**src/rtl/frame_align_ctrl_pkg.sv**
```systemverilog
// Shared constants for the ADC frame-line alignment supervisor: expected frame
// pattern, FSM state encoding and status counter widths.
package frame_align_ctrl_pkg;

  localparam logic [5:0] FRAME = 6'b111000;

  localparam int SLIP_W = 4;
  localparam int LOSS_W = 8;

  typedef logic [1:0] state_t;

  localparam state_t ST_IDLE   = 2'd0;
  localparam state_t ST_SEARCH = 2'd1;
  localparam state_t ST_LOCKED = 2'd2;
  localparam state_t ST_FAIL   = 2'd3;

endpackage

```
**src/rtl/frame_run_cnt.sv**
```systemverilog
// Saturating consecutive-event counter. A cycle without the event (or while
// disabled) restarts the run; 'reached' flags the cycle whose event completes THRESH.
module frame_run_cnt #(
  parameter int THRESH = 64,
  localparam int W = $clog2(THRESH + 1)
) (
  input  logic clk,
  input  logic rst,
  input  logic clr,
  input  logic en,
  input  logic hit,
  output logic reached
);

  localparam logic [W-1:0] LAST = W'(THRESH - 1);
  localparam logic [W-1:0] TOP  = W'(THRESH);

  logic [W-1:0] cnt_q;
  logic [W-1:0] cnt_d;

  always_comb begin
    cnt_d = '0;
    if (!clr && en && hit) begin
      cnt_d = (cnt_q == TOP) ? TOP : cnt_q + W'(1);
    end
  end

  // Combinational so the owner can act on the same edge that samples the final event.
  assign reached = !clr && en && hit && (cnt_q >= LAST);

  always_ff @(posedge clk or posedge rst) begin
    if (rst) begin
      cnt_q <= '0;
    end else begin
      cnt_q <= cnt_d;
    end
  end

endmodule

```
**src/rtl/frame_align_ctrl.sv**
```systemverilog
// Frame-line alignment supervisor for one ADC chip: gates bitslip, counts slips,
// declares lock after a run of good frames, tracks lock loss and slip exhaustion.
module frame_align_ctrl
  import frame_align_ctrl_pkg::*;
#(
  parameter int GOOD_CNT  = 64,
  parameter int BAD_CNT   = 4,
  parameter int MAX_SLIPS = 12,
  parameter int RETRY_DLY = 1024
) (
  input  logic              CLK,
  input  logic              RST,
  input  logic              START,
  input  logic [5:0]        DATA,
  input  logic              BS,
  output logic              BSENB,
  output logic              LOCKED,
  output logic              ERR,
  output logic [SLIP_W-1:0] SLIPCNT,
  output logic [LOSS_W-1:0] LOSSCNT
);

  localparam int                TMR_W    = $clog2(RETRY_DLY + 1);
  localparam logic [TMR_W-1:0]  TMR_LAST = TMR_W'(RETRY_DLY - 1);
  localparam logic [SLIP_W-1:0] SLIP_MAX = SLIP_W'(MAX_SLIPS);
  localparam logic [SLIP_W-1:0] SLIP_SAT = '1;
  localparam logic [LOSS_W-1:0] LOSS_SAT = '1;

  state_t            state_q, state_d;
  logic              bsenb_q, bsenb_d;
  logic              locked_q, locked_d;
  logic              err_q, err_d;
  logic [SLIP_W-1:0] slip_q, slip_d;
  logic [LOSS_W-1:0] loss_q, loss_d;
  logic [TMR_W-1:0]  tmr_q, tmr_d;

  logic              frame_ok;
  logic              in_search, in_locked, in_fail;
  logic [SLIP_W-1:0] slip_inc;
  logic              slip_hit, slip_exhaust, retry_done;
  logic              good_reached, bad_reached;

  assign frame_ok  = (DATA == FRAME);
  assign in_search = (state_q == ST_SEARCH);
  assign in_locked = (state_q == ST_LOCKED);
  assign in_fail   = (state_q == ST_FAIL);

  assign slip_inc     = (slip_q == SLIP_SAT) ? slip_q : slip_q + SLIP_W'(1);
  assign slip_hit     = in_search && BS;
  assign slip_exhaust = slip_hit && (slip_inc == SLIP_MAX);
  assign retry_done   = in_fail && (tmr_q == TMR_LAST);

  // A slip in the same cycle as a matching sample still breaks the good run.
  frame_run_cnt #(.THRESH(GOOD_CNT)) u_good_run (
    .clk     (CLK),
    .rst     (RST),
    .clr     (START),
    .en      (in_search),
    .hit     (frame_ok && !BS),
    .reached (good_reached)
  );

  frame_run_cnt #(.THRESH(BAD_CNT)) u_bad_run (
    .clk     (CLK),
    .rst     (RST),
    .clr     (START),
    .en      (in_locked),
    .hit     (!frame_ok),
    .reached (bad_reached)
  );

  always_ff @(posedge CLK or posedge RST) begin
    if (RST) begin
      state_q  <= ST_IDLE;
      bsenb_q  <= 1'b0;
      locked_q <= 1'b0;
      err_q    <= 1'b0;
      slip_q   <= '0;
      loss_q   <= '0;
      tmr_q    <= '0;
    end else begin
      state_q  <= state_d;
      bsenb_q  <= bsenb_d;
      locked_q <= locked_d;
      err_q    <= err_d;
      slip_q   <= slip_d;
      loss_q   <= loss_d;
      tmr_q    <= tmr_d;
    end
  end

  always_comb begin
    state_d = state_q;
    if (START) begin
      state_d = ST_SEARCH;
    end else begin
      case (state_q)
        ST_IDLE:   state_d = ST_IDLE;
        ST_SEARCH: begin
          if (slip_exhaust) begin
            state_d = ST_FAIL;
          end else if (good_reached) begin
            state_d = ST_LOCKED;
          end
        end
        ST_LOCKED: if (bad_reached) state_d = ST_SEARCH;
        ST_FAIL:   if (retry_done) state_d = ST_SEARCH;
        default:   state_d = ST_IDLE;
      endcase
    end
  end

  // Outputs follow the next state so they change on the same edge as the FSM.
  always_comb begin
    bsenb_d  = (state_d == ST_SEARCH);
    locked_d = (state_d == ST_LOCKED);
    err_d    = err_q;
    slip_d   = slip_q;
    loss_d   = loss_q;
    tmr_d    = '0;
    if (START) begin
      err_d  = 1'b0;
      slip_d = '0;
    end else begin
      if (slip_hit) begin
        slip_d = slip_inc;
      end
      if (slip_exhaust) begin
        err_d = 1'b1;
      end
      if (in_locked && bad_reached) begin
        slip_d = '0;
        loss_d = (loss_q == LOSS_SAT) ? loss_q : loss_q + LOSS_W'(1);
      end
      if (retry_done) begin
        slip_d = '0;
      end
      if (in_fail && !retry_done) begin
        tmr_d = tmr_q + TMR_W'(1);
      end
    end
  end

  assign BSENB   = bsenb_q;
  assign LOCKED  = locked_q;
  assign ERR     = err_q;
  assign SLIPCNT = slip_q;
  assign LOSSCNT = loss_q;

endmodule

```
**config.mk**
```make
export PLATFORM = ihp-sg13g2
export DESIGN_NAME = frame_align_ctrl
export DESIGN_NICKNAME = d
export VERILOG_FILES = /design/src/rtl/frame_align_ctrl_pkg.sv /design/src/rtl/frame_run_cnt.sv /design/src/rtl/frame_align_ctrl.sv
export SDC_FILE = /design/constraint.sdc
export NUM_CORES = 1
export LEC_CHECK = 0
export BUFFER_PORTS_ARGS = -buffer_cell sg13g2_buf_2
export CORE_MARGIN = 30
export CORE_UTILIZATION = 50
export DETAILED_ROUTE_END_ITERATION = 8
export PLACE_DENSITY = 0.77
export SLEW_MARGIN = 10
export SYNTH_ARGS = -nofsm -noshare
export SYNTH_HDL_FRONTEND = slang
export SYNTH_SLANG_ARGS = --single-unit
```
**constraint.sdc**
```tcl
create_clock -name CLK -period 1 [get_ports CLK]
set_input_delay 0.05 -clock CLK [delete_from_list [all_inputs] [get_ports CLK]]
set_output_delay 0.05 -clock CLK [all_outputs]
set_load 0.03 [all_outputs]
```
**ihp-sg13g2_excerpts/config.mk**
```make
# From ihp-sg13g2/config.mk (excerpt)
# A value set with ?= is a default, which the design's own settings replace.
export DONT_USE_CELLS += \
sg13g2_lgcp_1 \
sg13g2_sighold \
sg13g2_slgcp_1 \
sg13g2_dfrbp_2
export MIN_ROUTING_LAYER    ?= Metal2
export MAX_ROUTING_LAYER    ?= Metal5
```
**ihp-sg13g2_excerpts/tech.lef**
```lef
# From ihp-sg13g2/lef/sg13g2_tech.lef (excerpt)
LAYER Metal1
  TYPE ROUTING ;
  DIRECTION HORIZONTAL ;
  PITCH 0.42 ;
  WIDTH 0.16 ;
END Metal1
LAYER Metal2
  TYPE ROUTING ;
  DIRECTION VERTICAL ;
  PITCH 0.48 ;
  WIDTH 0.20 ;
END Metal2
LAYER Metal3
  TYPE ROUTING ;
  DIRECTION HORIZONTAL ;
  PITCH 0.42 ;
  WIDTH 0.20 ;
END Metal3
LAYER Metal4
  TYPE ROUTING ;
  DIRECTION VERTICAL ;
  PITCH 0.48 ;
  WIDTH 0.20 ;
END Metal4
LAYER Metal5
  TYPE ROUTING ;
  DIRECTION HORIZONTAL ;
  PITCH 0.42 ;
  WIDTH 0.20 ;
END Metal5
# From ihp-sg13g2/lef/sg13g2_stdcell.lef (excerpt)
SITE CoreSite
  CLASS CORE ;
  SIZE 0.48 BY 3.78 ;
END CoreSite
```
**ihp-sg13g2_excerpts/setRC.tcl**
```tcl
# From ihp-sg13g2/setRC.tcl (excerpt)
# Resistance in kohm and capacitance in pF, per um of wire. Final timing uses extracted values instead.
set_layer_rc -layer Metal2 -resistance 2.53519E-03 -capacitance 1.69121E-04
set_layer_rc -layer Metal3 -resistance 1.54329E-03 -capacitance 1.82832E-04
set_layer_rc -layer Metal4 -resistance 6.31424E-04 -capacitance 1.66454E-04
set_layer_rc -layer Metal5 -resistance 6.84051E-04 -capacitance 8.57431E-05
set_wire_rc -signal -resistance 2.07259E-03 -capacitance 1.73072E-04
set_wire_rc -clock -resistance 2.48603E-03 -capacitance 1.44812E-04
```
**ihp-sg13g2_excerpts/cells.lib**
```liberty
/* An excerpt, not the whole library; the values are those that the flow read. Cells: for some kinds
   of gate, the type with the most instances after synthesis of the first run. It also covers part
   of the worst setup path after layout of the first run. Some of that path's arcs have their delay
   table, with only the index points near the path's slews and loads. Where several tables fit an
   arc's edges, the slowest sets its delay; tables that set no delay on this path are left out.
   Further tables are examples, with their first few index points only. Everything else is left out.
   */
/* ihp-sg13g2/lib/sg13g2_stdcell_typ_1p20V_25C.lib */
library (sg13g2_stdcell_typ_1p20V_25C) {
  delay_model : table_lookup;
  capacitive_load_unit (1,pf);
  leakage_power_unit : "1pW";
  time_unit : "1ns";
  voltage_unit : "1V";
  nom_temperature : 25;
  nom_voltage : 1.2;
  operating_conditions (sg13g2_stdcell_typ_1p20V_25C) {
    process : 1;
    temperature : 25;
    voltage : 1.2;
  }
  lu_table_template (TIMING_DELAY_7x7ds1) {
    variable_1 : input_net_transition;
    variable_2 : total_output_net_capacitance;
  }
  power_lut_template (passive_POWER_7x1ds1) {
    variable_1 : input_transition_time;
  }
  cell (sg13g2_a21o_2) {
    area : 14.5152;
    pin (X) {
      direction : "output";
      function : "((A1*A2)+B1)";
      timing () {
        related_pin : "A2";
        timing_sense : positive_unate;
        timing_type : combinational;
        when : "!B1";
        cell_rise (TIMING_DELAY_7x7ds1) {
          index_1 ("0.0966, 0.174");
          index_2 ("0.001, 0.0468");
          values ( \
            "0.124156, 0.202096", \
            "0.149722, 0.229063" \
          );
        }
      }
    }
    pin (A1) {
      direction : "input";
      capacitance : 0.00289873;
    }
    pin (A2) {
      direction : "input";
      capacitance : 0.00289238;
    }
    pin (B1) {
      direction : "input";
      capacitance : 0.00274853;
    }
  }
  cell (sg13g2_dfrbpq_1) {
    area : 48.9888;
    cell_leakage_power : 510.516;
    pin (Q) {
      direction : "output";
      function : "IQ";
    }
    pin (CLK) {
      direction : "input";
      capacitance : 0.00276968;
      internal_power () {
        rise_power (passive_POWER_7x1ds1) {
          index_1 ("0.0186, 0.0966");
          values ( \
            "0.0110468, 0.0106605" \
          );
        }
      }
    }
    pin (D) {
      direction : "input";
      capacitance : 0.00141962;
    }
    pin (RESET_B) {
      direction : "input";
      capacitance : 0.00508666;
    }
    ff (IQ,IQN) {
      clear : "RESET_B'";
      clocked_on : "CLK";
      next_state : "D";
    }
  }
  cell (sg13g2_dfrbpq_2) {
    area : 50.8032;
    pin (Q) {
      direction : "output";
      function : "IQ";
      timing () {
        related_pin : "CLK";
        timing_sense : non_unate;
        timing_type : rising_edge;
        cell_rise (TIMING_DELAY_7x7ds1) {
          index_1 ("0.0186, 0.0966");
          index_2 ("0.001, 0.0468, 0.078");
          values ( \
            "0.167479, 0.239245, 0.282804", \
            "0.205028, 0.276785, 0.320311" \
          );
        }
      }
    }
    pin (CLK) {
      direction : "input";
      capacitance : 0.00277906;
    }
    pin (D) {
      direction : "input";
      capacitance : 0.00142328;
    }
    pin (RESET_B) {
      direction : "input";
      capacitance : 0.00513072;
    }
    ff (IQ,IQN) {
      clear : "RESET_B'";
      clocked_on : "CLK";
      next_state : "D";
    }
  }
  cell (sg13g2_nand2_1) {
    area : 7.2576;
    cell_leakage_power : 81.2456;
    pin (Y) {
      direction : "output";
      function : "!(A*B)";
    }
    pin (A) {
      direction : "input";
      capacitance : 0.00288593;
    }
    pin (B) {
      direction : "input";
      capacitance : 0.00297812;
    }
  }
  cell (sg13g2_nand4_1) {
    area : 10.8864;
    pin (Y) {
      direction : "output";
      function : "!(A*B*C*D)";
      timing () {
        related_pin : "C";
        timing_sense : negative_unate;
        timing_type : combinational;
        cell_fall (TIMING_DELAY_7x7ds1) {
          index_1 ("0.0186, 0.0966, 0.174");
          index_2 ("0.001, 0.0234");
          values ( \
            "0.0791897, 0.257114", \
            "0.10484, 0.287102", \
            "0.122763, 0.31317" \
          );
        }
      }
    }
    pin (A) {
      direction : "input";
      capacitance : 0.00287103;
    }
    pin (B) {
      direction : "input";
      capacitance : 0.00301034;
    }
    pin (C) {
      direction : "input";
      capacitance : 0.00302907;
    }
    pin (D) {
      direction : "input";
      capacitance : 0.00299934;
    }
  }
  cell (sg13g2_nor2_1) {
    area : 7.2576;
    cell_leakage_power : 82.9235;
    pin (Y) {
      direction : "output";
      function : "!(A+B)";
    }
    pin (A) {
      direction : "input";
      capacitance : 0.00304068;
    }
    pin (B) {
      direction : "input";
      capacitance : 0.00291906;
    }
  }
  cell (sg13g2_nor3_2) {
    area : 16.3296;
    pin (Y) {
      direction : "output";
      function : "!(A+B+C)";
      timing () {
        related_pin : "B";
        timing_sense : negative_unate;
        timing_type : combinational;
        cell_rise (TIMING_DELAY_7x7ds1) {
          index_1 ("0.0186, 0.0966, 0.174, 0.3294");
          index_2 ("0.001, 0.0468");
          values ( \
            "0.0646975, 0.269395", \
            "0.0892436, 0.298488", \
            "0.103805, 0.324675", \
            "0.121817, 0.374676" \
          );
        }
      }
    }
    pin (A) {
      direction : "input";
      capacitance : 0.00575969;
    }
    pin (B) {
      direction : "input";
      capacitance : 0.0057518;
    }
    pin (C) {
      direction : "input";
      capacitance : 0.00557185;
    }
  }
  cell (sg13g2_or2_1) {
    area : 9.072;
    pin (X) {
      direction : "output";
      function : "(A+B)";
      timing () {
        related_pin : "A";
        timing_sense : positive_unate;
        timing_type : combinational;
        cell_fall (TIMING_DELAY_7x7ds1) {
          index_1 ("0.0186, 0.0966");
          index_2 ("0.001, 0.0234");
          values ( \
            "0.0927283, 0.157376", \
            "0.122088, 0.187558" \
          );
        }
      }
    }
    pin (A) {
      direction : "input";
      capacitance : 0.00246875;
    }
    pin (B) {
      direction : "input";
      capacitance : 0.00229712;
    }
  }
  cell (sg13g2_xnor2_1) {
    area : 14.5152;
    cell_leakage_power : 194.767;
    pin (Y) {
      direction : "output";
      function : "!(A^B)";
    }
    pin (A) {
      direction : "input";
      capacitance : 0.00562179;
    }
    pin (B) {
      direction : "input";
      capacitance : 0.00508831;
    }
  }
}
```
Yosys cells after proc, flatten, opt, wreduce, memory -nomap -nowiden
Index checks and enable logic that the tools add are counted.
Word-level totals
  flip-flop bits (word level): 38
  bits of input ports: 10
  word-level logic and storage cells: 69
Cells by class
  $add $sub $neg: 5
  magnitude comparators: 2
  eq/ne operators: 12
  mux-type cells: 19
  bitwise logic cells: 2
  reduce and logical (&&, ||, !) cells: 20
Operators by type and width (count)
  $mux 11: 2
  $mux 4: 5
  $mux 7: 2
  $logic_and 1x1->1: 12
  $add 11x1->11 const B: 1
  $eq 11x10->1 const B: 1
  $mux 2: 5
  $add 8x1->8 const B: 1
  $eq 4x4->1 const B: 2
  $eq 8x8->1 const B: 1
  $pmux 2 s4: 1
  $add 7x1->7 const B: 1
  $eq 7x7->1 const B: 1
  $ge 7x6->1 const B: 1
  $eq 2x2->1 const B: 3
  $eq 6x6->1 const B: 1
  $mux 3: 2
  $add 4x1->4 const B: 1
  $eq 2x1->1 const B: 2
  $logic_not 1->1: 4
  $reduce_bool 4->1: 1
  $add 3x1->3 const B: 1
  $eq 3x3->1 const B: 1
  $ge 3x2->1 const B: 1
  5 further kinds: 7

Depth between registers and ports, before layout
Gate-level depths: netlist of the first run.
  word-level depth: 9
  depth in mapped cells: 6
  gate-level depth less buffers: 5

By module
Synthesis of the first run repeated with hierarchy kept, for this count alone.
Unflattened totals
  cell total of the unflattened synthesis: 187
  area, all modules: 3296.8 µm²
By module, submodules not included
  frame_align_ctrl: instances 1, cells an instance 137, area an instance 2418.6 µm²
  frame_run_cnt at u_good_run: instances 1, cells an instance 36, area an instance 624.2 µm²
  frame_run_cnt at u_bad_run: instances 1, cells an instance 14, area an instance 254.0 µm²

Worst setup path after synthesis of the first run
No wires, ideal clock.
  kind: reg-to-reg
  start point: register loss_q[1] (netlist: LOSSCNT[1])
  end point: register loss_q[3] (netlist: LOSSCNT[3])
  library setup time: 0.129 ns
  arrival: 0.932 ns
  setup slack: -0.061 ns
  stages on the path, launching flop included: 7
  path buffers: 1
  period minus slack after synthesis: 1.061 ns
  cells stage by stage: dfrbpq_1 -> and4_1 -> nand4_1 -> and3_1 -> buf_2 -> nand4_1 -> xnor2_1
On the way
  word-level cells in the longest chain between the ends: 3
  elaborated cells on any way between the ends: 4
Ends and longest elaborated chain
  start: declaration: RTL line frame_align_ctrl.sv:34  | logic [LOSS_W-1:0] loss_q, loss_d;
  start signal: assignment: RTL line frame_align_ctrl.sv:87  | loss_q <= loss_d;
  parallel branches: the longest is 3 deep, another holds $add 8x1->8
Several ways; the timed one is not identified.
A chain may end at the register's enable or synchronous reset.

Worst setup path in the final report of the first run
  start point: register tmr_q[2]
  end point: register state_q[1]
On the way
  word-level cells in the longest chain between the ends: 5
Ends and longest elaborated chain
  start: declaration: RTL line frame_align_ctrl.sv:35  | logic [TMR_W-1:0] tmr_q, tmr_d;
  start signal: assignment: RTL line frame_align_ctrl.sv:88  | tmr_q <= tmr_d;
  $eq 11x10->1: RTL line frame_align_ctrl.sv:51  | assign retry_done = in_fail && (tmr_q == TMR_LAST);
  $logic_and 1x1->1: RTL line frame_align_ctrl.sv:51
  $mux 2: RTL line frame_align_ctrl.sv:107  | ST_FAIL: if (retry_done) state_d = ST_SEARCH;
  $pmux 2 s4: RTL line frame_align_ctrl.sv:97  | case (state_q)
  $mux 2: RTL line frame_align_ctrl.sv:94  | if (START) begin
  net state_d[1]: RTL line frame_align_ctrl.sv:29  | state_t state_q, state_d;
  end signal: assignment: RTL line frame_align_ctrl.sv:82  | state_q <= state_d;
  end: declaration: RTL line frame_align_ctrl.sv:29
The timed path passes the listed nets, and every way through them passes these cells.

The excerpt's cells in the synthesized netlist of the first run
Cells by type
  dfrbpq_1: count 38, area 1861.6 µm²
  nor2_1: count 28, area 203.2 µm²
  xnor2_1: count 16, area 232.2 µm²
  nand2_1: count 15, area 108.9 µm²
  nand4_1: count 5, area 54.4 µm²
  nor3_2: count 2, area 32.7 µm²
  or2_1: count 2, area 18.1 µm²
  a21o_2: count 1, area 14.5 µm²
  types not in the excerpt (17): count 68, area 678.6 µm²
  total: count 175, area 3204.2 µm²

Worst setup path after layout of the first run, arc by arc
Loads are pin plus wire capacitance. Wire resistance can move a delay away from a plain table lookup.
Start of the path
  kind: reg-to-reg
  clock arrival at the launching flip-flop: 0.2121 ns
Arcs
  dfrbpq_2: pins CLK->Q, transitions rise->rise, input wire delay 0.0000 ns, input transition 0.0396 ns, load 0.0143 pF, arc delay 0.1984 ns, output arrival 0.4105 ns
  nand4_1: pins C->Y, transitions rise->fall, input wire delay 0.0001 ns, input transition 0.0424 ns, load 0.0089 pF, arc delay 0.1500 ns, output arrival 0.5606 ns
  nor3_2: pins B->Y, transitions fall->rise, input wire delay 0.0000 ns, input transition 0.1358 ns, load 0.0163 pF, arc delay 0.1683 ns, output arrival 0.7289 ns
  a21o_2: pins A2->X, transitions rise->rise, input wire delay 0.0004 ns, input transition 0.1407 ns, load 0.0210 pF, arc delay 0.1730 ns, output arrival 0.9022 ns
  nand2_2: pins A->Y, transitions rise->fall, input wire delay 0.0001 ns, input transition 0.0598 ns, load 0.0098 pF, arc delay 0.0601 ns, output arrival 0.9625 ns
  or2_1: pins A->X, transitions fall->fall, input wire delay 0.0001 ns, input transition 0.0464 ns, load 0.0036 pF, arc delay 0.1108 ns, output arrival 1.0734 ns
At the end point
  arrival: 1.0734 ns
  required time: 1.1054 ns
  setup slack: 0.0320 ns

==> metrics.json, run 1 <==
{
  "cell_type_with_the_highest_aggregate_area_in_the_netlist": "sg13g2_dfrbpq_1",
  "crit_slowest_cell": "sg13g2_dfrbpq_2",
  "drtIter0Drc": 39,
  "wl_metal4_um": 47,
  "placeableCoreArea_um2": 6330,
  "synthesis.instances": 175,
  "setup.worst_path.class": "flop to flop",
  "top_area_cell_type_share_of_the_netlist_area_pct": 58.1,
  "crit_path_cell_trace": "nand4_1 > nor3_2 > a21o_2 > nand2_2 > or2_1",
  "maximum_frequency_from_static_timing_analysis_ghz": 1.03,
  "top_level_ports": 25,
  "rr_startpoint": "tmr_q[2]",
  "clkLatencyLatePin_ns": 0.22,
  "power_density_nw_per_um2": 716,
  "cts.clk_slew.worst_paths_ns": 0.04,
  "portBuffers": 24,
  "synth_unique_cells": 25,
  "netlist_top_cells_area": "sg13g2_dfrbpq_1 58%, sg13g2_xnor2_1 7.2%, sg13g2_nor2_1 6.3%",
  "tapCellCount": 0,
  "timing.slew.headroom_pct": 92.2,
  "drive_above_1_share_pct": 28.0,
  "grt_overflow": 0,
  "dp.cells": 229,
  "avgSynthCellArea_um2": 18.3,
  "max_cap_violations": 0,
  "placementRows": 21,
  "antenna-diode-count": 0,
  "hold_depth": 2,
  "layout.cell_area.non_filler_um2": 4020,
  "top_layer_in_use": "Metal4",
  "worstReg2RegEnd": "state_q[1]",
  "holdBufCountCts": 0,
  "timing_endpoint_of_the_critical_path": "state_q[1]",
  "setup.reg_to_reg.worst_slack_ns": 0.03,
  "timing.final.crit_period_ns": 0.968,
  "grt_use_total_pct": 3.74,
  "worstPathRequired_ns": 1.11,
  "grt_max_degree": 9,
  "timing.final.setup_violations": 0,
  "metal2_length_um": 2770,
  "r2r.worst_path.cells": 5,
  "layout.cells.non_filler": 254,
  "fillerInstances": 305,
  "final_nets": 259,
  "cts.sink_count": 38,
  "cts-buffers-inserted": 9,
  "worstPathArrival_ns": 1.07,
  "cellLeakagePower_nw": 170,
  "hold_slack_ns": 0.0581,
  "fanout_violations": 0,
  "synth.cell_area_um2": 3200,
  "detail_route_metal3_wl_um": 2420,
  "cell_area_after_placement_um2": 3720,
  "die-height_um": 140,
  "crit_path_max_fanout": 4,
  "timing.final.crit_share_pct": 96.8,
  "worst_hold_startpoint": "START",
  "slowest_delay_ns": 0.20,
  "route.antenna.remaining_nets": 0,
  "die_width_um": 140,
  "die-area_um2": 19600,
  "cts_root_buffer": "sg13g2_buf_4",
  "clock_tree.htree_level_count": 3,
  "status": "completed",
  "worstSetupStartpointType": "flop",
  "via_count": 1367,
  "grt_antenna_before_repair": 0,
  "layout-area-overhead-vs-synth_pct": 25.4,
  "yosysSeqAreaShare_pct": 58.1,
  "postSynth.topFlopCell": "sg13g2_dfrbpq_1",
  "timing.hold.worst.class": "input pin to flop",
  "drc": 0,
  "critical_path.startpoint": "tmr_q[2]",
  "finalClockSkew_ns": 0.00712,
  "finish.utilization_pct": 63.5,
  "number_of_global_route_vias_before_repair": 1444,
  "ys_seq_elements": 38,
  "worst_setup_path_end_kind": "flop",
  "first_pass_detailed_route_iteration_total": 4,
  "yosysWarnings": 1,
  "irDropWorstVdd_mv": 8.53,
  "tritoncts": "built",
  "tns_ns": 0,
  "worst_slew_pin_slew_ns": 0.197,
  "timing_max_transition_violations_final": 0,
  "hpwlAfterDp_um": 4010,
  "routabilityCongestion": 0.538,
  "rsz0062_at_grt": "true",
  "initial_utilization_pct": 50.7,
  "buffer_levels_on_the_longest_clock_path": 2,
  "routedWlPerCell_um": 20.6,
  "grt_pass1_wl_um": 8350,
  "endpoints_failing_hold": 0,
  "detail_route.wirelength_um": 5240,
  "avgViaCountPerCell": 5.38,
  "synthesis.nets": 185
}
per-stage QoR:
step | worst slack [ns] | power [mW]
2_1_floorplan | -0.0166 | 2.11
3_3_place_gp | 0.00525 | 2.16
3_5_place_dp | -0.0150 | 2.16
4_1_cts | 0.00610 | 2.89
5_1_grt | -0.0382 | 2.96
6_report | 0.0320 | 2.88
cell usage after synthesis, types with 2 or more instances:
master,number
sg13g2_dfrbpq_1,38
sg13g2_nor2_1,28
sg13g2_xnor2_1,16
sg13g2_nand2_1,15
sg13g2_inv_1,9
sg13g2_nand3_1,9
sg13g2_nor2b_1,9
sg13g2_a21oi_1,7
sg13g2_xor2_1,6
sg13g2_nand4_1,5
sg13g2_o21ai_1,5
sg13g2_and3_1,4
sg13g2_and4_1,4
sg13g2_nor3_1,4
sg13g2_and2_1,3
sg13g2_nor3_2,2
sg13g2_nor4_1,2
sg13g2_or2_1,2
report_power, final:
group          internal (mW)  switching (mW)  total [mW]
Combinational         0.0393          0.0466      0.0859
Clock                  0.392           0.347       0.739
Sequential              2.05         0.00484        2.05
Total                   2.48           0.398        2.88
flip-flops by register name, summed over array words and instances (netlist names):
register and flops:
tmr_q 11, LOSSCNT 8, u_good_run.cnt_q 7, SLIPCNT 4, u_bad_run.cnt_q 3, state_q 2
BSENB 1, ERR 1, LOCKED 1
critical path: cells and delay by family (launching register included):
family	cells	cell delay, ns
and+or+nand+nor	4	0.49
DFF	1	0.20
AOI/OAI and AO/OA	1	0.17
per-layer routing:
layer   vias up  GRT usage (%)
Metal1      763              -
Metal2      593           9.03
Metal3       11           6.25
Metal4        0              0
Metal5        -              0
worst min path at each step:
stage	slack [ns]	endpoint
6_report	0.06	ERR
4_1_cts	0.05	ERR
2_1_floorplan	0.13	ERR
3_5_place_dp	0.26	ERR
3_3_place_gp	0.27	tmr_q[10]
5_1_grt	0.05	ERR
cells by family (layout without fill, tap and decap cells):
| kind of cell | Yosys count | in the layout | share of synthesized area (%) |
|---|---|---|---|
| compound gates | 14 | 14 | 4.25 |
| flops | 38 | 38 | 58.1 |
| xor+xnor | 22 | 22 | 9.97 |
| simple gates | 89 | 89 | 25.2 |
| buf+inv | 12 | 91 | 2.49 |
final cells by class:
class                           instances  area (um^2)  area share, %
Multi-Input combinational cell        125         1310           32.6
Clock buffer                           14          167           4.15
Clock inverter                          2         10.9          0.271
Sequential cell                        38         1880           46.8
Inverter                                9         50.8           1.26
Timing Repair Buffer                   66          599           14.9
cells in the final DEF (no fill, tap or decap), types with 5 or more instances in the layout:
| master | instances |
|---|---|
| sg13g2_nor2_1 | 26 |
| sg13g2_nand3_1 | 9 |
| sg13g2_xor2_1 | 6 |
| sg13g2_buf_2 | 30 |
| sg13g2_nand2_1 | 13 |
| sg13g2_inv_1 | 10 |
| sg13g2_xnor2_1 | 16 |
| sg13g2_buf_1 | 37 |
| sg13g2_o21ai_1 | 5 |
| sg13g2_dfrbpq_2 | 11 |
| sg13g2_nand4_1 | 5 |
| sg13g2_dfrbpq_1 | 27 |
| sg13g2_buf_4 | 9 |
| sg13g2_a21oi_1 | 5 |
| sg13g2_nor2b_1 | 8 |
what timing repair did:
action / 4_1_cts / 5_1_grt
setup endpoints to repair: 5 / 22
pin swaps: 1 / 15
setup buffers: 1 / 8
gates resized for setup: 1 / 18
Power figures use the tool's default switching activity.
==> run 2: changes to the inputs <==
==> constraint.sdc (replaced) <==
create_clock -name CLK -period 1 [get_ports CLK]
set_input_delay 0.1 -clock CLK [delete_from_list [all_inputs] [get_ports CLK]]
set_output_delay 0.1 -clock CLK [all_outputs]
set_load 0.03 [all_outputs]
==> run 2 against run 1 <==
The run now ends with negative setup slack unresolved. Flip-flop and latch count unchanged. Clock power shrank 0.7%. Maximum frequency shrank 3.8%. Setup slack got worse by 0.038 ns. Global-route usage rose by 0.086 points. Non-clock buffer count grew 7. Combinational power fell by 17%. First-iteration DRC count fell by 10%. Final area barely moved. Largest power group unchanged.
==> metrics.json, run 2 (synthesis gave the netlist of run 1 again) <==
{
  "status": "finished with violations",
  "failed_checks": "negative setup slack",
  "crit_path_max_fanout": {"value": 5, "change": "+1"},
  "cts.sink_count": {"value": 38, "change": "unchanged"},
  "crit_path_cell_trace": "buf_1 > nand2_2 > nor4_2 > a21o_2 > nand2_2 > or2_1",
  "drive_above_1_share": {"value": 26.4, "unit": "%", "change": "-1.5 points"},
  "hpwlAfterDp": {"value": 4100, "unit": "um", "change": "+2.5%"},
  "routabilityCongestion": {"value": 0.516, "change": "-4.0%"},
  "power_density": {"value": 712, "unit": "nW/um^2", "change": "-0.64%"},
  "timing.final.crit_period": {"value": 1.01, "unit": "ns", "change": "+0.0384 ns"},
  "final_cell_mix": "47 x sg13g2_buf_1, 30 x sg13g2_buf_2, 26 x sg13g2_dfrbpq_1, 26 x sg13g2_nor2_1, 16 x sg13g2_xnor2_1",
  "flip_flop_count_of_the_largest_register_all_copies_and_words_added": {"value": 11, "change": "unchanged"},
  "timing.slew.headroom": {"value": 90.9, "unit": "%", "change": "-1.3 points"},
  "timing.critical_path.mode_cell": "sg13g2_nand2_2",
  "timing.hold.worst.class": "input pin to async pin",
  "final_nets": {"value": 266, "change": "+2.7%"},
  "holdBufCountCts": {"value": 0, "change": "unchanged"},
  "slowest_delay": {"value": 0.21, "unit": "ns", "change": "about the same"},
  "die-height": {"value": 140, "unit": "um", "change": "unchanged"},
  "rsz0062_at_grt": "true",
  "number_of_global_route_vias_before_repair": {"value": 1486, "change": "+2.9%"},
  "max_cap_violations": {"value": 0, "change": "unchanged"},
  "setup.reg_to_reg.worst_slack": {"value": -0.006, "unit": "ns", "change": "-0.04 ns"},
  "registers.top_by_ff_count": "tmr_q",
  "design_power_total": {"value": 2.86, "unit": "mW", "change": "-0.68%"},
  "worstPathRequired": {"value": 1.10, "unit": "ns", "change": "about the same"},
  "grt_antenna_before_repair": {"value": 0, "change": "unchanged"},
  "grt_pass1_wl": {"value": 8730, "unit": "um", "change": "+4.5%"},
  "wl_metal4": {"value": 2, "unit": "um", "change": "-96%"},
  "cts.clk_slew.worst_paths": {"value": 0.04, "unit": "ns", "change": "about the same"},
  "timing.final.setup_violations": {"value": 1, "change": "+1"},
  "cellLeakagePower": {"value": 165, "unit": "nW", "change": "-2.8%"},
  "routedWlPerCell": {"value": 20.8, "unit": "um", "change": "+0.94%"},
  "grt_max_degree": {"value": 9, "change": "unchanged"},
  "initial_utilization": {"value": 50.7, "unit": "%", "change": "unchanged"},
  "endpoints_failing_hold": {"value": 0, "change": "unchanged"},
  "worst_setup_path_end_kind": "flop",
  "tapCellCount": {"value": 0, "change": "unchanged"},
  "buffer_levels_on_the_longest_clock_path": {"value": 2, "change": "unchanged"},
  "via_count": {"value": 1402, "change": "+2.6%"},
  "cts-buffers-inserted": {"value": 9, "change": "unchanged"},
  "metal2_length": {"value": 3010, "unit": "um", "change": "+8.9%"},
  "dp.cells": {"value": 236, "change": "+3.1%"},
  "clock_tree.htree_level_count": {"value": 3, "change": "unchanged"},
  "layout.cells.non_filler": {"value": 261, "change": "+2.8%"},
  "grt_use_total": {"value": 3.83, "unit": "%", "change": "+0.086 points"},
  "portBuffers": {"value": 24, "change": "unchanged"},
  "tns": {"value": -0.00644, "unit": "ns", "change": "-0.00644 ns"},
  "fanout_violations": {"value": 0, "change": "unchanged"},
  "grt_overflow": {"value": 0, "change": "unchanged"},
  "crit_slowest_cell": "sg13g2_dfrbpq_2",
  "avgViaCountPerCell": {"value": 5.37, "change": "-0.19%"},
  "detail_route.wirelength": {"value": 5430, "unit": "um", "change": "+3.7%"},
  "maximum_frequency_from_static_timing_analysis": {"value": 0.994, "unit": "GHz", "change": "-3.8%"},
  "die_width": {"value": 140, "unit": "um", "change": "unchanged"},
  "layout-area-overhead-vs-synth": {"value": 25.4, "unit": "%", "change": "about the same"},
  "setup.worst_path.class": "flop to flop",
  "antenna-diode-count": {"value": 0, "change": "unchanged"},
  "clkLatencyLatePin": {"value": 0.22, "unit": "ns", "change": "about the same"},
  "detail_route_metal3_wl": {"value": 2420, "unit": "um", "change": "-0.21%"},
  "tritoncts": "built",
  "worstPathArrival": {"value": 1.10, "unit": "ns", "change": "+0.03 ns"},
  "finalClockSkew": {"value": 0.00881, "unit": "ns", "change": "+0.00168 ns"},
  "timing.final.crit_share": {"value": 101, "unit": "%", "change": "+3.8 points"},
  "placeableCoreArea": {"value": 6330, "unit": "um^2", "change": "unchanged"},
  "cts_root_buffer": "sg13g2_buf_4",
  "route.antenna.remaining_nets": {"value": 0, "change": "unchanged"},
  "top_level_ports": {"value": 25, "change": "unchanged"},
  "drtIter0Drc": {"value": 35, "change": "-10%"},
  "placementRows": {"value": 21, "change": "unchanged"},
  "layout_commonest_cell": "sg13g2_buf_1",
  "first_pass_detailed_route_iteration_total": {"value": 4, "change": "unchanged"},
  "timing_max_transition_violations_final": {"value": 0, "change": "unchanged"},
  "drc": {"value": 0, "change": "unchanged"},
  "die-area": {"value": 19600, "unit": "um^2", "change": "unchanged"},
  "hold_slack": {"value": 0.152, "unit": "ns", "change": "+0.0943 ns"},
  "finalWorstSetupSlack": {"value": -0.00644, "unit": "ns", "change": "-0.0384 ns"},
  "worst_slew_pin_slew": {"value": 0.229, "unit": "ns", "change": "+0.0321 ns"},
  "irDropWorstVdd": {"value": 4.12, "unit": "mV", "change": "-52%"},
  "worstSetupStartpointType": "flop"
}
[run 2: cell types whose count changed in the layout (fill, tap and decap cells not counted)]
cell	change
sg13g2_dfrbpq_2	+1
sg13g2_nand2_2	+1
sg13g2_buf_4	+1
sg13g2_and3_1	+1
sg13g2_nand2_1	-1
sg13g2_buf_1	+10
sg13g2_and3_2	-1
sg13g2_dfrbpq_1	-1
sg13g2_buf_8	-4
[run 2: where the power goes]
part | total (mW) | internal [mW] | switching, mW
sequential | 2.05 | 2.05 | 0.00448
clock | 0.734 | 0.392 | 0.342
combinational | 0.0713 | 0.0273 | 0.0440
total | 2.86 | 2.47 | 0.391
[run 2: layer usage]
layer | track usage (%) | vias to the layer above | part of all wire (%)
Metal1 | - | 781 | -
Metal2 | 9.22 | 619 | 55
Metal3 | 6.41 | 2 | 45
Metal4 | 0 | 0 | 0.037
Metal5 | 0 | - | 0
[run 2: per-stage QoR]
stage	setup slack [ns]	utilization, %	cell area, um^2
after global routing	-0.0875	63.5	4020
final	-0.00644	63.5	4020
after detailed placement	-0.0414	58.7	3710
after floorplan	-0.0166	-	3220
after CTS	-0.0176	62.4	3950
after global placement	-0.0728	58.7	3710
[run 2: repair_timing]
item                       4_1_cts  5_1_grt
setup endpoints to repair        8       22
setup buffers                    4        5
gates resized for setup          7       13
gates cloned                     0        0
pin swaps                        6       11
[run 2: worst max-delay path: cells and delay by family (launching register included)]
family,cells,cell delay (ns)
AO/OA/AOI/OAI,1,0.18
buffers and inverters,1,0.10
flip-flops,1,0.21
AND/OR/NAND/NOR,4,0.41
[run 2: final cells by class]
class | count | area [um^2]
flip-flops and latches | 38 | 1880
multi-input cells | 125 | 1310
clock buffers | 14 | 167
inverters | 9 | 50.8
repair buffers | 73 | 591
clock inverters | 2 | 10.9
fillers | 319 | 2310
[run 2: worst paths after layout]
path	to	cells after the start	start
max in group asynchronous	SLIPCNT[0]	4	RST
worst max register to register	state_q[1]	6	state_q[0]
worst max-delay path	state_q[1]	6	state_q[0]
worst min register to register	tmr_q[10]	1	tmr_q[10]
min in group CLK	SLIPCNT[0]	4	BS
worst min-delay path	BSENB	2	RST
==> run 3: changes to the inputs <==
--- a/config.mk
+++ b/config.mk
@@ -7,9 +7,10 @@
 export LEC_CHECK = 0
 export BUFFER_PORTS_ARGS = -buffer_cell sg13g2_buf_2
 export CORE_MARGIN = 30
-export CORE_UTILIZATION = 50
+export CORE_UTILIZATION = 51
+export CTS_CLUSTER_DIAMETER = 50
 export DETAILED_ROUTE_END_ITERATION = 8
-export PLACE_DENSITY = 0.77
+export PLACE_DENSITY = 0.78
 export SLEW_MARGIN = 10
 export SYNTH_ARGS = -nofsm -noshare
 export SYNTH_HDL_FRONTEND = slang
==> run 3 against run 2 <==
The flow still finishes with violations (negative setup slack). Non-clock buffer count decreased by 8. Global-route usage increased by 0.33 points. Die area decreased by 1.1%. Cell count decreased by 3.1%. Sequential power about the same. Register-to-register slack got worse by 0.04 ns. Critical path depth decreased by 1. Combinational power increased by 4.2%. Sequential share of layout area increased by 0.40 points. Critical path type unchanged.
==> metrics.json, run 3 (synthesis gave the netlist of run 1 again) <==
{
  "post-place-ws": {"value": -0.0853, "unit": "ns", "change": "-0.0439 ns"},
  "placeableCoreArea": {"value": 5950, "unit": "um^2", "change": "-5.9%"},
  "detail_route.wirelength": {"value": 5830, "unit": "um", "change": "+7.3%"},
  "design_power_total": {"value": 2.87, "unit": "mW", "change": "+0.40%"},
  "clock_tree.htree_level_count": {"value": 3, "change": "unchanged"},
  "layout-area-overhead-vs-synth_pct": 24.2,
  "finalWorstSetupSlack": {"value": -0.0428, "unit": "ns", "change": "-0.0363 ns"},
  "crit_slowest_cell": "sg13g2_dfrbpq_2",
  "worstPathRequired": {"value": 1.09, "unit": "ns", "change": "about the same"},
  "endpoints_failing_hold": {"value": 0, "change": "unchanged"},
  "metal2_length": {"value": 3200, "unit": "um", "change": "+6.3%"},
  "tapCellCount": {"value": 0, "change": "unchanged"},
  "grt_use_total": {"value": 4.16, "unit": "%", "change": "+0.33 points"},
  "hold_depth": 2,
  "number_of_global_route_vias_before_repair": {"value": 1488, "change": "+0.13%"},
  "grt_pass1_wl": {"value": 9050, "unit": "um", "change": "+3.7%"},
  "cp.buffers_inverters": {"value": 1, "change": "unchanged"},
  "crit_path_cell_trace": "inv_1 > nor4_2 > and3_2 > nand4_1 > xnor2_1",
  "die-height": {"value": 139, "unit": "um", "change": "-0.56%"},
  "layout.cells.non_filler": {"value": 253, "change": "-3.1%"},
  "worst_hold_startpoint": "START",
  "worst_slew_pin_slew": {"value": 0.220, "unit": "ns", "change": "-0.00861 ns"},
  "dp.cells": {"value": 229, "change": "-3.0%"},
  "portBuffers": {"value": 24, "change": "unchanged"},
  "worst_setup_path_end_kind": "flop",
  "cts.sink_count": {"value": 38, "change": "unchanged"},
  "power_density": {"value": 721, "unit": "nW/um^2", "change": "+1.4%"},
  "grt_overflow": {"value": 0, "change": "unchanged"},
  "layout.cell_area.non_filler": {"value": 3980, "unit": "um^2", "change": "-0.95%"},
  "rsz0062_at_grt": "true",
  "route.antenna.remaining_nets": {"value": 0, "change": "unchanged"},
  "timing.final.setup_violations": {"value": 4, "change": "+3"},
  "first_pass_detailed_route_iteration_total": {"value": 4, "change": "unchanged"},
  "timing.final.crit_share": {"value": 104, "unit": "%", "change": "+3.6 points"},
  "final_cell_mix": "39 x sg13g2_buf_1, 28 x sg13g2_buf_2, 27 x sg13g2_dfrbpq_1, 26 x sg13g2_nor2_1, 16 x sg13g2_xnor2_1",
  "drtIter0Drc": {"value": 85, "change": "+140%"},
  "timing.final.crit_period": {"value": 1.04, "unit": "ns", "change": "+0.0363 ns"},
  "finalClockSkew": {"value": 0.00653, "unit": "ns", "change": "-0.00228 ns"},
  "final_nets": {"value": 258, "change": "-3.0%"},
  "cell_area_after_placement": {"value": 3680, "unit": "um^2", "change": "-0.93%"},
  "timing.hold.worst.class": "input pin to flop",
  "cellLeakagePower": {"value": 144, "unit": "nW", "change": "-13%"},
  "avgViaCountPerCell": {"value": 5.69, "change": "+5.9%"},
  "setup.reg_to_reg.worst_slack": {"value": -0.04, "unit": "ns", "change": "-0.04 ns"},
  "hpwlAfterDp": {"value": 4560, "unit": "um", "change": "+11%"},
  "routabilityCongestion": {"value": 0.497, "change": "-3.8%"},
  "layout_commonest_cell": "sg13g2_buf_1",
  "grt_max_degree": {"value": 9, "change": "unchanged"},
  "grt_antenna_before_repair": {"value": 0, "change": "unchanged"},
  "rr_startpoint": "state_q[1]",
  "fanout_violations": {"value": 0, "change": "unchanged"},
  "slowest_delay": {"value": 0.20, "unit": "ns", "change": "about the same"},
  "registers.top_by_ff_count": "tmr_q",
  "detail_route_metal3_wl": {"value": 2490, "unit": "um", "change": "+3.0%"},
  "drive_above_1_share": {"value": 26.1, "unit": "%", "change": "-0.35 points"},
  "crit_path_max_fanout": {"value": 3, "change": "-2"},
  "timing.slew.headroom": {"value": 91.2, "unit": "%", "change": "+0.34 points"},
  "hold_slack": {"value": 0.0854, "unit": "ns", "change": "-0.0670 ns"},
  "placementRows": {"value": 20, "change": "-4.8%"},
  "cts-buffers-inserted": {"value": 9, "change": "unchanged"},
  "r2r.worst_path.cells": {"value": 5, "change": "-1"},
  "wl_metal4": {"value": 131, "unit": "um", "change": "+6500%"},
  "timing_max_transition_violations_final": {"value": 0, "change": "unchanged"},
  "drc": {"value": 0, "change": "unchanged"},
  "worstReg2RegEnd": "LOSSCNT[3]",
  "worstSetupStartpointType": "flop",
  "holdBufCountCts": {"value": 0, "change": "unchanged"},
  "buffer_levels_on_the_longest_clock_path": {"value": 2, "change": "unchanged"},
  "worstPathArrival": {"value": 1.13, "unit": "ns", "change": "+0.03 ns"},
  "setup.worst_path.class": "flop to flop",
  "clkLatencyLatePin": {"value": 0.22, "unit": "ns", "change": "about the same"},
  "fillerInstances": {"value": 294, "change": "-7.8%"},
  "cts_root_buffer": "sg13g2_buf_4",
  "antenna-diode-count": {"value": 0, "change": "unchanged"},
  "irDropWorstVdd": {"value": 6.27, "unit": "mV", "change": "+52%"},
  "maximum_frequency_from_static_timing_analysis": {"value": 0.959, "unit": "GHz", "change": "-3.5%"},
  "status": "finished with violations",
  "failed_checks": "negative setup slack",
  "routedWlPerCell": {"value": 23.0, "unit": "um", "change": "+11%"},
  "flip_flop_count_of_the_largest_register_all_copies_and_words_added": {"value": 11, "change": "unchanged"},
  "critical-path-top-delay-family": "simple AND/OR/NAND/NOR gates",
  "cts.clk_slew.worst_paths": {"value": 0.04, "unit": "ns", "change": "about the same"},
  "tritoncts": "built",
  "max_cap_violations": {"value": 0, "change": "unchanged"},
  "via_count": {"value": 1439, "change": "+2.6%"},
  "timing.hold.worst_endpoint": "ERR",
  "initial_utilization": {"value": 53.8, "unit": "%", "change": "+3.2 points"},
  "top_level_ports": {"value": 25, "change": "unchanged"},
  "die-area": {"value": 19400, "unit": "um^2", "change": "-1.1%"},
  "die_width": {"value": 139, "unit": "um", "change": "-0.56%"}
}
[run 3: per-layer routing]
| metal | GRT usage, % | share of wire [%] | vias to the layer above |
|---|---|---|---|
| Metal1 | - | - | 763 |
| Metal2 | 10.4 | 55 | 654 |
| Metal3 | 6.61 | 43 | 22 |
| Metal4 | 0 | 2.2 | 0 |
| Metal5 | 0 | 0 | - |
[run 3: per-stage QoR]
stage / setup TNS (ns) / util (%)
3_5_place_dp: -0.190 / 61.8
3_3_place_gp: 0 / 61.8
6_report: -0.130 / 66.9
4_1_cts: -0.0932 / 65.6
2_1_floorplan: -0.0234 / -
5_1_grt: -0.568 / 66.9
[run 3: where the power goes]
| part | internal [mW] | switching, mW |
|---|---|---|
| Clock | 0.392 | 0.350 |
| Sequential | 2.05 | 0.00511 |
| Combinational | 0.0291 | 0.0451 |
[run 3: layout make-up]
type                       instances  area (um^2)  area share (%)
sequential                        38         1880            47.3
multi-input combinational        125         1310            32.9
timing repair buffer              65          562            14.1
clock buffer                      14          167            4.20
inverter                           9         49.0            1.23
clock inverter                     2         10.9           0.274
[run 3: how the worst max path moves through the flow]
stage	from	end	slack, ns	depth (start not counted)
2_1_floorplan	tmr_q[0]	state_q[1]	-0.02	5
3_3_place_gp	DATA[3]	state_q[0]	0.02	7
3_5_place_dp	state_q[1]	LOSSCNT[3]	-0.09	5
4_1_cts	u_bad_run.cnt_q[0]	LOSSCNT[3]	-0.05	5
5_1_grt	u_good_run.cnt_q[3]	state_q[1]	-0.11	5
6_report	state_q[1]	LOSSCNT[3]	-0.04	5
[run 3: repair_timing]
item	4_1_cts	5_1_grt
endpoints found under the hold margin	0	0
setup buffers	4	7
endpoints found under the setup margin	4	17
gates resized for setup	4	12
pin swaps	7	16
gates cloned	0	0
